===== config.mk =====
export PLATFORM = asap7
export DESIGN_NAME = dealer_turn_sequencer
export DESIGN_NICKNAME = d
export VERILOG_FILES = /design/src/rtl/dealer_turn_sequencer.sv
export SDC_FILE = /design/constraint.sdc
export NUM_CORES = 1
export LEC_CHECK = 0
export BUFFER_PORTS_ARGS = -buffer_cell BUFx2_ASAP7_75t_R
export CAP_MARGIN = 20
export CORE_MARGIN = 1
export CORE_UTILIZATION = 40
export CORNER = TC
export CTS_CLUSTER_SIZE = 20
export DETAILED_ROUTE_END_ITERATION = 8
export PLACE_DENSITY = 0.72
export SYNTH_ARGS = -nofsm -noshare
export SYNTH_HDL_FRONTEND = slang
export SYNTH_SLANG_ARGS = --single-unit
export TNS_END_PERCENT = 20

===== constraint.sdc =====
# times in ps, capacitances in fF
create_clock -name i_clk -period 440 [get_ports i_clk]
set_input_delay 88 -clock i_clk [delete_from_list [all_inputs] [get_ports i_clk]]
set_output_delay 88 -clock i_clk [all_outputs]
set_load 2 [all_outputs]

===== src/rtl/dealer_turn_sequencer.sv =====
// Dealer turn sequencer: clears the dealer hand, pulls cards from the deck stage and stops on
// stand, bust or 5-card Charlie. Define DEALER_HIT_SOFT17_EN to make the dealer hit soft 17.
module dealer_turn_sequencer #(
    parameter int unsigned STAND_AT  = 17,
    parameter int unsigned BUST_OVER = 21,
    parameter int unsigned MAX_CARDS = 5,
    localparam int unsigned CARD_W   = 4,
    localparam int unsigned SUM_W    = 5,
    localparam int unsigned CNT_W    = 3
) (
    input  logic              i_clk,
    input  logic              i_reset_n,
    input  logic              i_start,
    input  logic              i_abort,
    output logic              o_cardReq,
    input  logic              i_cardValid,
    input  logic [CARD_W-1:0] i_card,
    output logic              o_handClear,
    output logic              o_addNewCard,
    output logic [CARD_W-1:0] o_newCard,
    input  logic [SUM_W-1:0]  i_handSum,
    input  logic [CNT_W-1:0]  i_numCards,
    output logic              o_busy,
    output logic              o_done,
    output logic              o_stood,
    output logic              o_bust,
    output logic              o_charlie,
    output logic [SUM_W-1:0]  o_finalSum
);

    localparam int unsigned EXT_W        = SUM_W + 1;
    localparam int unsigned SOFT_HIT_SUM = 17;

    typedef enum logic [2:0] {
        IDLE  = 3'd0,
        CLEAR = 3'd1,
        REQ   = 3'd2,
        ADD   = 3'd3,
        EVAL  = 3'd4,
        DONE  = 3'd5
    } state_t;

    state_t             state;
    state_t             state_d;
    logic [CARD_W-1:0]  card_q;
    logic [CARD_W-1:0]  card_d;
    logic               stood_d;
    logic               bust_d;
    logic               charlie_d;
    logic [SUM_W-1:0]   final_sum_d;
    logic               card_req_d;
    logic               hand_clear_d;
    logic               add_card_d;
    logic [CARD_W-1:0]  new_card_d;
    logic               busy_d;
    logic               done_d;

    logic               over_bust;
    logic               at_charlie;
    logic               in_deal;
    logic               at_stand;
    logic               hit_soft;
    logic               transfer;

    assign over_bust  = i_handSum > SUM_W'(BUST_OVER);
    assign at_charlie = i_numCards == CNT_W'(MAX_CARDS);
    assign in_deal    = i_numCards < CNT_W'(2);
    assign at_stand   = i_handSum >= SUM_W'(STAND_AT);
    assign transfer   = o_cardReq && i_cardValid;

`ifdef DEALER_HIT_SOFT17_EN
    // Soft flag: an ace the hand controller counted as 11 (it never demotes it later).
    logic soft_q;
    logic ace_as_eleven;

    assign ace_as_eleven = (card_q == CARD_W'(1)) &&
                           (EXT_W'(i_handSum) + EXT_W'(11) <= EXT_W'(BUST_OVER));
    assign hit_soft      = soft_q && (i_handSum == SUM_W'(SOFT_HIT_SUM));

    always_ff @(posedge i_clk) begin
        if (!i_reset_n) begin
            soft_q <= 1'b0;
        end else if (i_abort || state == CLEAR) begin
            soft_q <= 1'b0;
        end else if (state == ADD && ace_as_eleven) begin
            soft_q <= 1'b1;
        end
    end
`else
    assign hit_soft = 1'b0;
`endif

    // Next-state and next-output decode; strobes come from the next state so they register cleanly.
    always_comb begin
        state_d     = state;
        card_d      = card_q;
        stood_d     = o_stood;
        bust_d      = o_bust;
        charlie_d   = o_charlie;
        final_sum_d = o_finalSum;

        if (i_abort && state != IDLE) begin
            state_d = IDLE;
        end else begin
            case (state)
                IDLE: begin
                    if (i_start) begin
                        state_d     = CLEAR;
                        stood_d     = 1'b0;
                        bust_d      = 1'b0;
                        charlie_d   = 1'b0;
                        final_sum_d = '0;
                    end
                end
                CLEAR: state_d = REQ;
                REQ: begin
                    if (transfer) begin
                        card_d  = i_card;
                        state_d = ADD;
                    end
                end
                ADD: state_d = EVAL;
                EVAL: begin
                    if (over_bust) begin
                        bust_d      = 1'b1;
                        final_sum_d = i_handSum;
                        state_d     = DONE;
                    end else if (at_charlie) begin
                        charlie_d   = 1'b1;
                        final_sum_d = i_handSum;
                        state_d     = DONE;
                    end else if (in_deal) begin
                        state_d = REQ;
                    end else if (at_stand && !hit_soft) begin
                        stood_d     = 1'b1;
                        final_sum_d = i_handSum;
                        state_d     = DONE;
                    end else begin
                        state_d = REQ;
                    end
                end
                DONE:    state_d = IDLE;
                default: state_d = IDLE;
            endcase
        end

        hand_clear_d = state_d == CLEAR;
        card_req_d   = state_d == REQ;
        add_card_d   = state_d == ADD;
        new_card_d   = (state_d == ADD) ? card_d : '0;
        done_d       = state_d == DONE;
        busy_d       = (state_d != IDLE) && (state_d != DONE);
    end

    always_ff @(posedge i_clk) begin
        if (!i_reset_n) begin
            state        <= IDLE;
            card_q       <= '0;
            o_cardReq    <= 1'b0;
            o_handClear  <= 1'b0;
            o_addNewCard <= 1'b0;
            o_newCard    <= '0;
            o_busy       <= 1'b0;
            o_done       <= 1'b0;
            o_stood      <= 1'b0;
            o_bust       <= 1'b0;
            o_charlie    <= 1'b0;
            o_finalSum   <= '0;
        end else begin
            state        <= state_d;
            card_q       <= card_d;
            o_cardReq    <= card_req_d;
            o_handClear  <= hand_clear_d;
            o_addNewCard <= add_card_d;
            o_newCard    <= new_card_d;
            o_busy       <= busy_d;
            o_done       <= done_d;
            o_stood      <= stood_d;
            o_bust       <= bust_d;
            o_charlie    <= charlie_d;
            o_finalSum   <= final_sum_d;
        end
    end

endmodule


==> reports/summary.txt, run 1 <==
HPWL reported at the end of detailed placement = 206.4 um
Origin of the worst min-delay path = i_card[1]
Worst R2R Start = state[2]
DRC viols = 0
Flop-to-flop setup slack = 207 ps
Clock latency of the later-clocked register in the worst-skew pair = 48 ps
Synthesized instance count = 117
Overflow after GRT = 0
Post-DR wirelength/cell = 1.323 um
#FFs+latches synth = 20
Clock net sink count = 20
Area of the core = 33.37 um2
Synth-to-layout area growth = 22.95%
Synth Net Count = 134
Critical path arrival = 280 ps
Netlist Area Pre-Place = 14.23 um2
Number of gates resized after cts = 0
Max clock buf depth = 2
Die outline area = 63.43 um2
Fmax achieved = 4.032 GHz
Unrepaired setup endpoints after global routing = no
Via density per instance = 5.286
Total placed cells including tap cells = 185
Clock buffer count from CTS = 3
Master cell of the clock root buffer = BUFx2
Overall power of the completed layout = 0.0001086 W
Post-route ant nets = 0
Outcome = completed
Number of buffer cells added on primary ports = 33
Destination of the worst hold path = o_newCard[1]
Gpl congestion = 0.4819
Share of flip-flops with an asynchronous set or reset after synthesis = 0
Leading post-synthesis cells by instance count = INVx1 (27), DFFHQNx1 (20), NAND2x1 (11), AND2x2 (10), AND3x1 (9)
Max-capacitance violation count = 0
CTS tree = done
Max Fanout on Critical Path = 7
Clock transition at the registers of the reported paths = 36 ps
Hold-fix buffer count after cts = 0
Filler-free cell count of the finished design = 189
1st-iter DRT viols = 15
Initial standard-cell utilization of the core = 0.4264
Worst reg-to-reg path cell count = 4
Leading registers by flop count = o_finalSum (5), o_newCard (4), state (3)
DIE HEIGHT = 7.964 um
Floorplan die width = 7.964 um
Areal power density over the cells = 6205 mW/mm2
Max-slew headroom = 0.7542
Number of cell rows = 21
Number of pins with negative max-slew slack in the final report = 0
Number of detailed-routing iterations run before antenna repair = 2
Slew at the pin closest to its max-slew limit = 78.66 ps
Area share of the largest cell type after synthesis = 0.4098
Hold Fails Final Rpt = 0
Routed wire length = 250 um
Sequential-to-total area share from yosys stat = 0.4098
Buffer count from post-CTS setup fixing = 0
Final worst path period share = 0.5637
Proportion of layout cells with a drive suffix above 1 = 0.3810
Most area-hungry cell type in the Yosys netlist = DFFHQNx1
Clock Skew = 3.587 ps
Leakage power summed over all cells = 14.74 nW
Synthesized area per cell = 0.1216 um2
I/O Pins = 34
Endpoint of the worst-slack reg-to-reg timing path = o_finalSum[2]
Final critical path time including I/O delays and setup = 248.0 ps
Required time at the endpoint of the critical path = 472 ps
Antenna Diode Count = 0
Wire length of the first global-routing pass = 399 um
Most area-consuming cells after synthesis = DFFHQNx1 (41%), INVx1 (8.3%), NAND2x1 (6.8%)
Endpoint class of the critical path = flip-flop
Register with the most flip-flops = o_finalSum
Max FFs per register = 5
Most common flop cell mapped by yosys = DFFHQNx1
Synth unique cells = 24
Maximum number of pins on one net before global-route repair = 15
Most repeated cell in the gate-level netlist after synthesis = INVx1
Yosys warning count = 1
Count of nets after finishing = 165
Final-layout setup total negative slack = 0 ps
Category of the most critical setup path = in -> reg
Via count of the first global-routing pass = 1031
Via total after detailed routing = 999
GRT Total Usage = 0.05138
Classification of the worst-slack hold path = in -> reg
Worst ir drop on vdd = 0.004150 V
Worst Setup Start Kind = primary input
Number of stages on the worst hold path = 2
Setup violations, final = 0
Total number of H-tree levels = 1
## where the power goes
group | total, W | internal (W) | leakage, nW | switching (W)
Sequential | 0.0000590 | 0.0000566 | 4.41 | 0.00000233
Combinational | 0.0000239 | 0.0000118 | 10.0 | 0.0000121
Clock | 0.0000257 | 0.00000804 | 0.281 | 0.0000177
Total | 0.000109 | 0.0000765 | 14.7 | 0.0000321
## kinds of logic (layout without fill, tap and decap cells)
kind of cell    count (synthesis)  count (layout)  share of synthesized area
compound gates                 22              22                     0.1895
xor+xnor                        1               1                    0.01127
buf+inv                        34              64                     0.1291
flops                          20              20                     0.4098
simple gates                   40              40                     0.2602
## layer usage
metal | part of all wire | global-route usage | wire (um) | up-vias
M3 | 0.45 | 0.1003 | 112 | 49
M4 | 0.10 | 0.02596 | 26 | 18
M7 | 0 | 0 | 0 | -
M2 | 0.39 | 0.09821 | 98 | 500
M6 | 0 | 0 | 0 | 0
M5 | 0.052 | 0.02904 | 13 | 0
M1 | - | - | - | 432
## metrics by stage
step	utilization	hold slack, ps	instance area (um2)	setup WS, ps
finish	0.5242	48.44	17.50	192.0
global route	0.5242	46.13	17.50	190.1
CTS	0.5242	47.94	17.50	192.9
detailed placement	0.5155	54.99	17.20	141.3
global placement	0.5155	53.51	17.20	143.0
floorplan	-	51.93	14.23	158.0
## final cells by class
class | count | area, um2
Clock buffer | 3 | 0.2187
Clock inverter | 1 | 0.07290
Fill cell | 193 | 15.88
Inverter | 27 | 1.181
Multi-Input combinational cell | 63 | 6.561
Sequential cell | 20 | 5.832
Tap cell | 42 | 1.225
Timing Repair Buffer | 33 | 2.406
## cells in the final DEF (no fill, tap or decap)
cell type / Yosys / final
AO22x1: 1 / 1
OA211x2: 2 / 2
NAND2x1: 11 / 11
OAI21x1: 1 / 1
OR4x1: 3 / 3
XNOR2x2: 1 / 1
AND3x1: 9 / 9
AO32x1: 1 / 1
BUFx2: 5 / 36
AO21x1: 3 / 3
INVx1: 27 / 27
NOR3x1: 1 / 1
OR2x2: 1 / 1
DFFHQNx1: 20 / 20
AO222x2: 1 / 1
NAND3x1: 1 / 1
AND4x1: 1 / 1
AOI22x1: 1 / 1
INVx3: 0 / 1
OAI22x1: 6 / 6
NOR2x1: 3 / 3
AND2x2: 10 / 10
OA21x2: 4 / 4
AOI21x1: 2 / 2
## worst max-delay path by stage
stage	endpoint	from	cells past startpoint
after floorplan	o_finalSum[0]	i_handSum[3]	6
after global placement	o_finalSum[0]	i_handSum[3]	5
after detailed placement	o_finalSum[4]	i_handSum[3]	5
after CTS	o_finalSum[2]	i_handSum[3]	5
after global routing	o_finalSum[2]	i_handSum[3]	5
final	o_finalSum[2]	i_handSum[3]	5
## critical path, stage by stage
cell and delay, ps:
BUFx2 18, OR4x1 43, AO222x2 58, OA211x2 51
OAI22x1 20
Note: power is estimated with default switching activity, not from simulation.
==> run 2: changes to the inputs <==
--- a/config.mk
+++ b/config.mk
@@ -12,7 +12,7 @@
 export CORNER = TC
 export CTS_CLUSTER_SIZE = 20
 export DETAILED_ROUTE_END_ITERATION = 8
-export PLACE_DENSITY = 0.72
+export PLACE_DENSITY = 0.75
 export SYNTH_ARGS = -nofsm -noshare
 export SYNTH_HDL_FRONTEND = slang
 export SYNTH_SLANG_ARGS = --single-unit
==> constraint.sdc (replaced) <==
# times in ps, capacitances in fF
create_clock -name i_clk -period 220 [get_ports i_clk]
set_input_delay 44 -clock i_clk [delete_from_list [all_inputs] [get_ports i_clk]]
set_output_delay 44 -clock i_clk [all_outputs]
set_load 2 [all_outputs]
==> run 2 against run 1 <==
Critical path depth down 1. Sequential power up 98%. Power up 100%. Core utilization up 3.9 points. Combinational power up 140%. Critical path type is now reg -> reg.
==> reports/summary.txt, run 2 (synthesized netlist as in run 1, its figures left out) <==
Pre-CTS WS = -25.68 ps (was 141.3 ps)
Series of cell instances along the critical path = AND2x2, OR2x2, OA211x2, OAI22x1 (was BUFx2, OR4x1, AO222x2, OA211x2, OAI22x1)
Filler-free cell count of the finished design = 200 (was 189)
Antenna Diode Count = 0 (unchanged)
1st-iter DRT viols = 17 (was 15)
Number of cell rows = 21 (unchanged)
Buffer count from post-CTS setup fixing = 0 (unchanged)
Max Fanout on Critical Path = 5 (was 7)
CTS tree = done (unchanged)
Post-Place Cell Area = 18.43 um2 (was 17.20 um2)
Combined buffer and inverter count along the critical path = 0 (was 1)
Number of buffer cells added on primary ports = 33 (unchanged)
Critical path arrival = 247 ps (was 280 ps)
Total number of cells along the worst setup path = 4 (was 5)
Initial standard-cell utilization of the core = 0.4264 (unchanged)
Total placed cells including tap cells = 197 (was 185)
Via total after detailed routing = 1096 (was 999)
Top delay family on crit path = flip-flops (was compound AO/OA/AOI/OAI gates)
Worst Setup Start Kind = flip-flop (was primary input)
Number of detailed-routing iterations run before antenna repair = 3 (was 2)
Category of the most critical setup path = reg -> reg (was in -> reg)
Register with the most flip-flops = o_finalSum (unchanged)
Cell at the slowest stage of the critical path = DFFHQNx1 (was AO222x2)
Hold Fails Final Rpt = 0 (unchanged)
Areal power density over the cells = 11600 mW/mm2 (was 6205 mW/mm2)
Proportion of layout cells with a drive suffix above 1 = 0.4367 (was 0.3810)
Commonest non-fill, non-tap cells in the layout = BUFx2 (36), INVx1 (27), DFFHQNx1 (19), NAND2x1 (11), AND2x2 (10) (was BUFx2 (36), INVx1 (27), DFFHQNx1 (20), NAND2x1 (11), AND2x2 (10))
Final WS setup = 7.537 ps (was 192.0 ps)
Maximum number of pins on one net before global-route repair = 12 (was 15)
I/O Pins = 34 (unchanged)
Clock Skew = 3.209 ps (was 3.587 ps)
Slew at the pin closest to its max-slew limit = 54.11 ps (was 78.66 ps)
Clock buffer count from CTS = 3 (unchanged)
Synth-to-layout area growth = 32.07% (was 22.95%)
Max FFs per register = 5 (unchanged)
Clock net sink count = 20 (unchanged)
Worst ir drop on vdd = 0.007300 V (was 0.004150 V)
Uppermost signal routing layer after detailed routing = M5 (unchanged)
Total routed wire length on the M2 layer = 97 um (was 98 um)
Master cell of the clock root buffer = BUFx2 (unchanged)
Worst Hold Slack = 9.765 ps (was 48.44 ps)
Most common library cell in the layout ignoring fill and taps = BUFx2 (unchanged)
M4 Wirelength = 28 um (was 26 um)
Post-DR wirelength/cell = 1.270 um (was 1.323 um)
Via density per instance = 5.480 (was 5.286)
Worst reg-to-reg path cell count = 4 (unchanged)
Final critical path time including I/O delays and setup = 212.5 ps
Gpl congestion = 0.4918 (was 0.4819)
DIE HEIGHT = 7.964 um (unchanged)
Max clock buf depth = 2 (unchanged)
Total number of H-tree levels = 1 (unchanged)
Number of pins with negative max-slew slack in the final report = 0 (unchanged)
Clock transition at the registers of the reported paths = 31 ps (was 36 ps)
Max-slew headroom = 0.8309 (was 0.7542)
Floorplan die width = 7.964 um (unchanged)
Count of nets after finishing = 177 (was 165)
Unrepaired setup endpoints after global routing = no (unchanged)
GRT Total Usage = 0.05433 (was 0.05138)
Final Instance Area = 18.79 um2 (was 17.50 um2)
Max-capacitance violation count = 0 (unchanged)
Outcome = completed (unchanged)
Area of the core = 33.37 um2 (unchanged)
Clock latency of the later-clocked register in the worst-skew pair = 45 ps (was 48 ps)
Classification of the worst-slack hold path = in -> reg (unchanged)
Required time at the endpoint of the critical path = 254 ps (was 472 ps)
Wire length of the first global-routing pass = 433 um (was 399 um)
Fmax achieved = 4.707 GHz
DRC viols = 0 (unchanged)
Overflow after GRT = 0 (unchanged)
Endpoint class of the critical path = flip-flop (unchanged)
Number of stages on the worst hold path = 2 (unchanged)
Die outline area = 63.43 um2 (unchanged)
HPWL reported at the end of detailed placement = 212.1 um (was 206.4 um)
Post-route ant nets = 0 (unchanged)
Routed wire length = 254 um (was 250 um)
Biggest cell delay along the critical path = 75 ps (was 58 ps)
Final worst path period share = 0.9657
Leakage power summed over all cells = 16.89 nW (was 14.74 nW)
Leading registers by flop count = o_finalSum (5), o_newCard (4), state (3) (unchanged)
Via count of the first global-routing pass = 1099 (was 1031)
Routed wire length on M3 = 117 um (was 112 um)
Setup violations, final = 0 (unchanged)
-- run 2: cell types whose count changed in the layout (fill, tap and decap cells not counted) --
cell      before  now
NAND3x2        0    1
DFFHQNx2       0    1
NAND3x1        1    0
BUFx6f         0    3
DFFHQNx1      20   19
BUFx3          0    9
INVx3          1    0
-- run 2: timing repair --
action,in CTS,in global routing
endpoints found under the setup margin,5,6
hold buffers,0,0
pin swaps,0,0
resized for setup,1,1
-- run 2: layer usage --
metal / up-vias / GRT usage
M1: 455 / -
M2: 560 / 0.1057
M3: 61 / 0.1103
M4: 20 / 0.02869
M5: 0 / 0.02125
M6: 0 / 0
M7: - / 0
-- run 2: path summary, 6_finish.rpt --
kind	to	startpoint	slack [ps]
min	o_newCard[2]	i_card[2]	10
min reg2reg	o_charlie	o_charlie	54
max reg2reg	o_finalSum[0]	state[2]	8
max	o_finalSum[0]	state[2]	8
-- run 2: layout make-up --
type                            count  area, um2
Multi-Input combinational cell     63      6.692
Clock buffer                        3     0.2187
Inverter                           27      1.181
Sequential cell                    20      5.847
Timing Repair Buffer               45      3.630
Fill cell                         192      14.58
Tap cell                           42      1.225
-- run 2: worst register-to-register path, stage delays in order, from the launching register on --
cell and delay [ps]:
DFFHQNx1 75, AND2x2 36, OR2x2 23, OA211x2 49, OAI22x1 20
-- run 2: where the power goes --
part | switching [W] | total [W] | internal, W
combinational | 0.0000276 | 0.0000570 | 0.0000294
clock | 0.0000297 | 0.0000440 | 0.0000143
sequential | 0.00000342 | 0.000117 | 0.000114
total | 0.0000607 | 0.000218 | 0.000157
-- run 2: per-stage QoR --
stage	TNS, ps	util	total power, W
2_1_floorplan	-89.92	-	0.0001636
3_3_place_gp	-176.2	0.5522	0.0001774
3_5_place_dp	-190.0	0.5522	0.0001779
4_1_cts	0	0.5592	0.0002182
5_1_grt	0	0.5631	0.0002241
6_report	0	0.5631	0.0002180
==> run 3: changes to the inputs <==
--- a/config.mk
+++ b/config.mk
@@ -5,6 +5,7 @@
 export SDC_FILE = /design/constraint.sdc
 export NUM_CORES = 1
 export LEC_CHECK = 0
+export ABC_AREA = 1
 export BUFFER_PORTS_ARGS = -buffer_cell BUFx2_ASAP7_75t_R
 export CAP_MARGIN = 20
 export CORE_MARGIN = 1
@@ -12,7 +13,8 @@
 export CORNER = TC
 export CTS_CLUSTER_SIZE = 20
 export DETAILED_ROUTE_END_ITERATION = 8
-export PLACE_DENSITY = 0.75
+export PLACE_DENSITY = 0.74
+export SETUP_SLACK_MARGIN = 15.0
 export SYNTH_ARGS = -nofsm -noshare
 export SYNTH_HDL_FRONTEND = slang
 export SYNTH_SLANG_ARGS = --single-unit
==> run 3 against run 2 <==
Register-to-register slack got worse by 4 ps. Synthesized cell count increased by 6.8%. Fmax decreased by 1.9%. Area after synthesis increased by 7.1%. Power increased by 3.9%. Combinational power increased by 0.9%. Worst setup slack got worse by 4.0 ps.
==> reports/summary.txt, run 3 <==
Outcome = completed (unchanged)
Share of flip-flops with an asynchronous set or reset after synthesis = 0 (unchanged)
Areal power density over the cells = 11090 mW/mm2 (was 11600 mW/mm2)
Register with the most flip-flops = o_finalSum (unchanged)
Yosys warning count = 1 (unchanged)
Combinational family with the most area after synthesis = simple AND/OR/NAND/NOR gates (unchanged)
Max FFs per register = 5 (unchanged)
#FFs+latches synth = 20 (unchanged)
Clock net sink count = 20 (unchanged)
Combinational power share = 0.254 (was 0.261)
Clock latency of the later-clocked register in the worst-skew pair = 46 ps (was 45 ps)
Count of nets after finishing = 191 (was 177)
Netlist Area Pre-Place = 15.24 um2 (was 14.23 um2)
Slew at the pin closest to its max-slew limit = 55.16 ps (was 54.11 ps)
Endpoint of the worst-slack reg-to-reg timing path = o_busy (was o_finalSum[0])
Required time at the endpoint of the critical path = 253 ps (was 254 ps)
Floorplan die width = 8.171 um (was 7.964 um)
Endpoint class of the critical path = flip-flop (unchanged)
Via density per instance = 4.940 (was 5.480)
Final critical path time including I/O delays and setup = 216.5 ps (was 212.5 ps)
1st-iter DRT viols = 15 (was 17)
Number of cell rows = 22 (was 21)
Hold Fails Final Rpt = 0 (unchanged)
Category of the most critical setup path = reg -> reg (unchanged)
Critical path arrival = 250 ps (was 247 ps)
Max clock buf depth = 2 (unchanged)
DIE HEIGHT = 8.171 um (was 7.964 um)
Leakage power summed over all cells = 18.38 nW (was 16.89 nW)
Most common library cell in the layout ignoring fill and taps = BUFx2 (unchanged)
Number of pins with negative max-slew slack in the final report = 0 (unchanged)
Leading post-synthesis cells by instance count = INVx1 (27), DFFHQNx1 (20), NAND2x1 (17), NOR2x1 (14), OAI21x1 (12) (was INVx1 (27), DFFHQNx1 (20), NAND2x1 (11), AND2x2 (10), AND3x1 (9))
Most area-consuming cells after synthesis = DFFHQNx1 (38%), NAND2x1 (9.8%), OAI21x1 (9.2%) (was DFFHQNx1 (41%), INVx1 (8.3%), NAND2x1 (6.8%))
Synthesized instance count = 125 (was 117)
Switching power share of the total = 0.2922 (was 0.2785)
Filler-free cell count of the finished design = 217 (was 200)
Final-layout setup total negative slack = 0 ps (unchanged)
GRT Total Usage = 0.05087 (was 0.05433)
Unrepaired setup endpoints after global routing = yes (was no)
Clock network fraction of design power = 0.238 (was 0.202)
Sequential-to-total area share from yosys stat = 0.3828 (was 0.4098)
Number of detailed-routing iterations run before antenna repair = 2 (was 3)
Master cell of the clock root buffer = BUFx2 (unchanged)
Worst R2R Start = state[1] (was state[2])
Share of power burned in registers = 0.507 (was 0.537)
Fill cell instance count of the final layout = 181 (was 192)
Hold-fix buffer count after cts = 0 (unchanged)
Maximum number of pins on one net before global-route repair = 12 (unchanged)
Classification of the worst-slack hold path = in -> reg (unchanged)
Most common flop cell mapped by yosys = DFFHQNx1 (unchanged)
Total number of H-tree levels = 1 (unchanged)
Internal power = 0.0001603 W (was 0.0001573 W)
Setup violations, final = 0 (unchanged)
Worst ir drop on vdd = 0.003768 V (was 0.007300 V)
Number of buffer cells added on primary ports = 33 (unchanged)
Synthesized area per cell = 0.1219 um2 (was 0.1216 um2)
Antenna Diode Count = 0 (unchanged)
Clock Skew = 4.654 ps (was 3.209 ps)
Fmax achieved = 4.619 GHz (was 4.707 GHz)
Area of the core = 36.25 um2 (was 33.37 um2)
Initial standard-cell utilization of the core = 0.4203 (was 0.4264)
Worst reg-to-reg path cell count = 7 (was 4)
Leading registers by flop count = o_finalSum (5), o_newCard (4), state (3) (unchanged)
Critical path capture point = o_busy (was o_finalSum[0])
Post-synthesis adder-cell area fraction = 0 (unchanged)
Final worst path period share = 0.9840 (was 0.9657)
Synth-to-layout area growth = 33.97% (was 32.07%)
Wire length of the first global-routing pass = 437 um (was 433 um)
Max-slew headroom = 0.8276 (was 0.8309)
Switching power summed over all nets = 0.00006617 W (was 0.00006071 W)
DRC viols = 0 (unchanged)
Via count of the first global-routing pass = 1125 (was 1099)
Worst Setup Start Kind = flip-flop (unchanged)
Most area-hungry cell type in the Yosys netlist = DFFHQNx1 (unchanged)
Die outline area = 66.77 um2 (was 63.43 um2)
Flop-to-flop setup slack = 4 ps (was 8 ps)
Via total after detailed routing = 1072 (was 1096)
Commonest non-fill, non-tap cells in the layout = BUFx2 (36), INVx1 (27), DFFHQNx1 (20), NAND2x1 (17), NOR2x1 (13) (was BUFx2 (36), INVx1 (27), DFFHQNx1 (19), NAND2x1 (11), AND2x2 (10))
Post-route ant nets = 0 (unchanged)
Proportion of layout cells with a drive suffix above 1 = 0.3699 (was 0.4367)
Max Fanout on Critical Path = 4 (was 5)
Most repeated cell in the gate-level netlist after synthesis = INVx1 (unchanged)
Post-DR wirelength/cell = 1.171 um (was 1.270 um)
HPWL reported at the end of detailed placement = 225.2 um (was 212.1 um)
Overflow after GRT = 0 (unchanged)
Total placed cells including tap cells = 210 (was 197)
Clock transition at the registers of the reported paths = 34 ps (was 31 ps)
Synth Net Count = 142 (was 134)
Area share of the largest cell type after synthesis = 0.3828 (was 0.4098)
Share of the synthesized area in compound gates (AO/OA/AOI/OAI) = 0.1943 (was 0.1895)
Critical Path Source = state[1] (was state[2])
Max-capacitance violation count = 0 (unchanged)
Clock buffer count from CTS = 3 (unchanged)
I/O Pins = 34 (unchanged)
Simple-gate area share of the yosys netlist = 0.3273 (was 0.2602)
Synth unique cells = 20 (was 24)
CTS tree = done (unchanged)
Routed wire length = 254 um (unchanged)
Gpl congestion = 0.5028 (was 0.4918)
Post-synthesis xor/xnor area fraction = 0 (was 0.01127)
[run 3: area by class of cell]
class | instances | area [um2] | share of cell area
multi-input cells | 75 | 8.004 | 0.3921
inverters | 28 | 1.239 | 0.06071
clock buffers | 4 | 0.3353 | 0.01643
well taps | 44 | 1.283 | 0.06286
flip-flops and latches | 20 | 5.832 | 0.2857
repair buffers | 46 | 3.718 | 0.1821
[run 3: worst min-delay path by stage]
stage                              end  slack, ps      start  depth (start not counted)
after floorplan               state[0]         47  i_reset_n                          1
after global placement       o_charlie         53  o_charlie                          1
after detailed placement     o_charlie         54  o_charlie                          1
after CTS                 o_newCard[2]         12  i_card[2]                          2
after global routing      o_newCard[0]         10  i_card[0]                          2
final                     o_newCard[2]         13  i_card[2]                          2
[run 3: logic make-up after synthesis]
family          count (synthesis)
compound gates                 26
buf+inv                        30
flops                          20
simple gates                   49
[run 3: timing repair]
action                                  4_1_cts  5_1_grt
pin swaps                                     1        6
endpoints found under the setup margin       14       17
setup buffers                                 2        1
resized for setup                             0        0
[run 3: metrics by stage]
step	area [um2]	worst slack, ps	total power [W]	utilization	hold slack [ps]
after global placement	19.76	4.776	0.0001745	0.5451	53.48
after global routing	20.41	-5.472	0.0002332	0.5632	9.899
after detailed placement	19.76	1.336	0.0001753	0.5451	53.80
after floorplan	15.29	-14.24	0.0001559	-	46.57
final	20.41	3.523	0.0002264	0.5632	13.35
after CTS	20.27	2.362	0.0002275	0.5591	11.94
[run 3: worst max-delay path, cell delays in order, from the launching register on]
cell and delay, ps:
DFFHQNx1 66, BUFx3 29, NOR2x1 11, AND3x2 35, NOR2x1 14, NAND2x1 20, OAI21x1 13, AOI21x1 14
[run 3: power by group through the flow]
stage | Combinational, W | Sequential (W) | Clock, W
final | 0.0000575 | 0.000115 | 0.0000540
after global routing | 0.0000604 | 0.000115 | 0.0000577
after CTS | 0.0000575 | 0.000115 | 0.0000551
after detailed placement | 0.0000555 | 0.000120 | 0
after global placement | 0.0000548 | 0.000120 | 0
after floorplan | 0.0000356 | 0.000120 | 0
[run 3: layer usage]
layer / global-route usage / wire, um
M7: 0 / 0
M2: 0.09273 / 95
M6: 0 / 0
M4: 0.02972 / 24
M5: 0.02339 / 17
M3: 0.1041 / 116
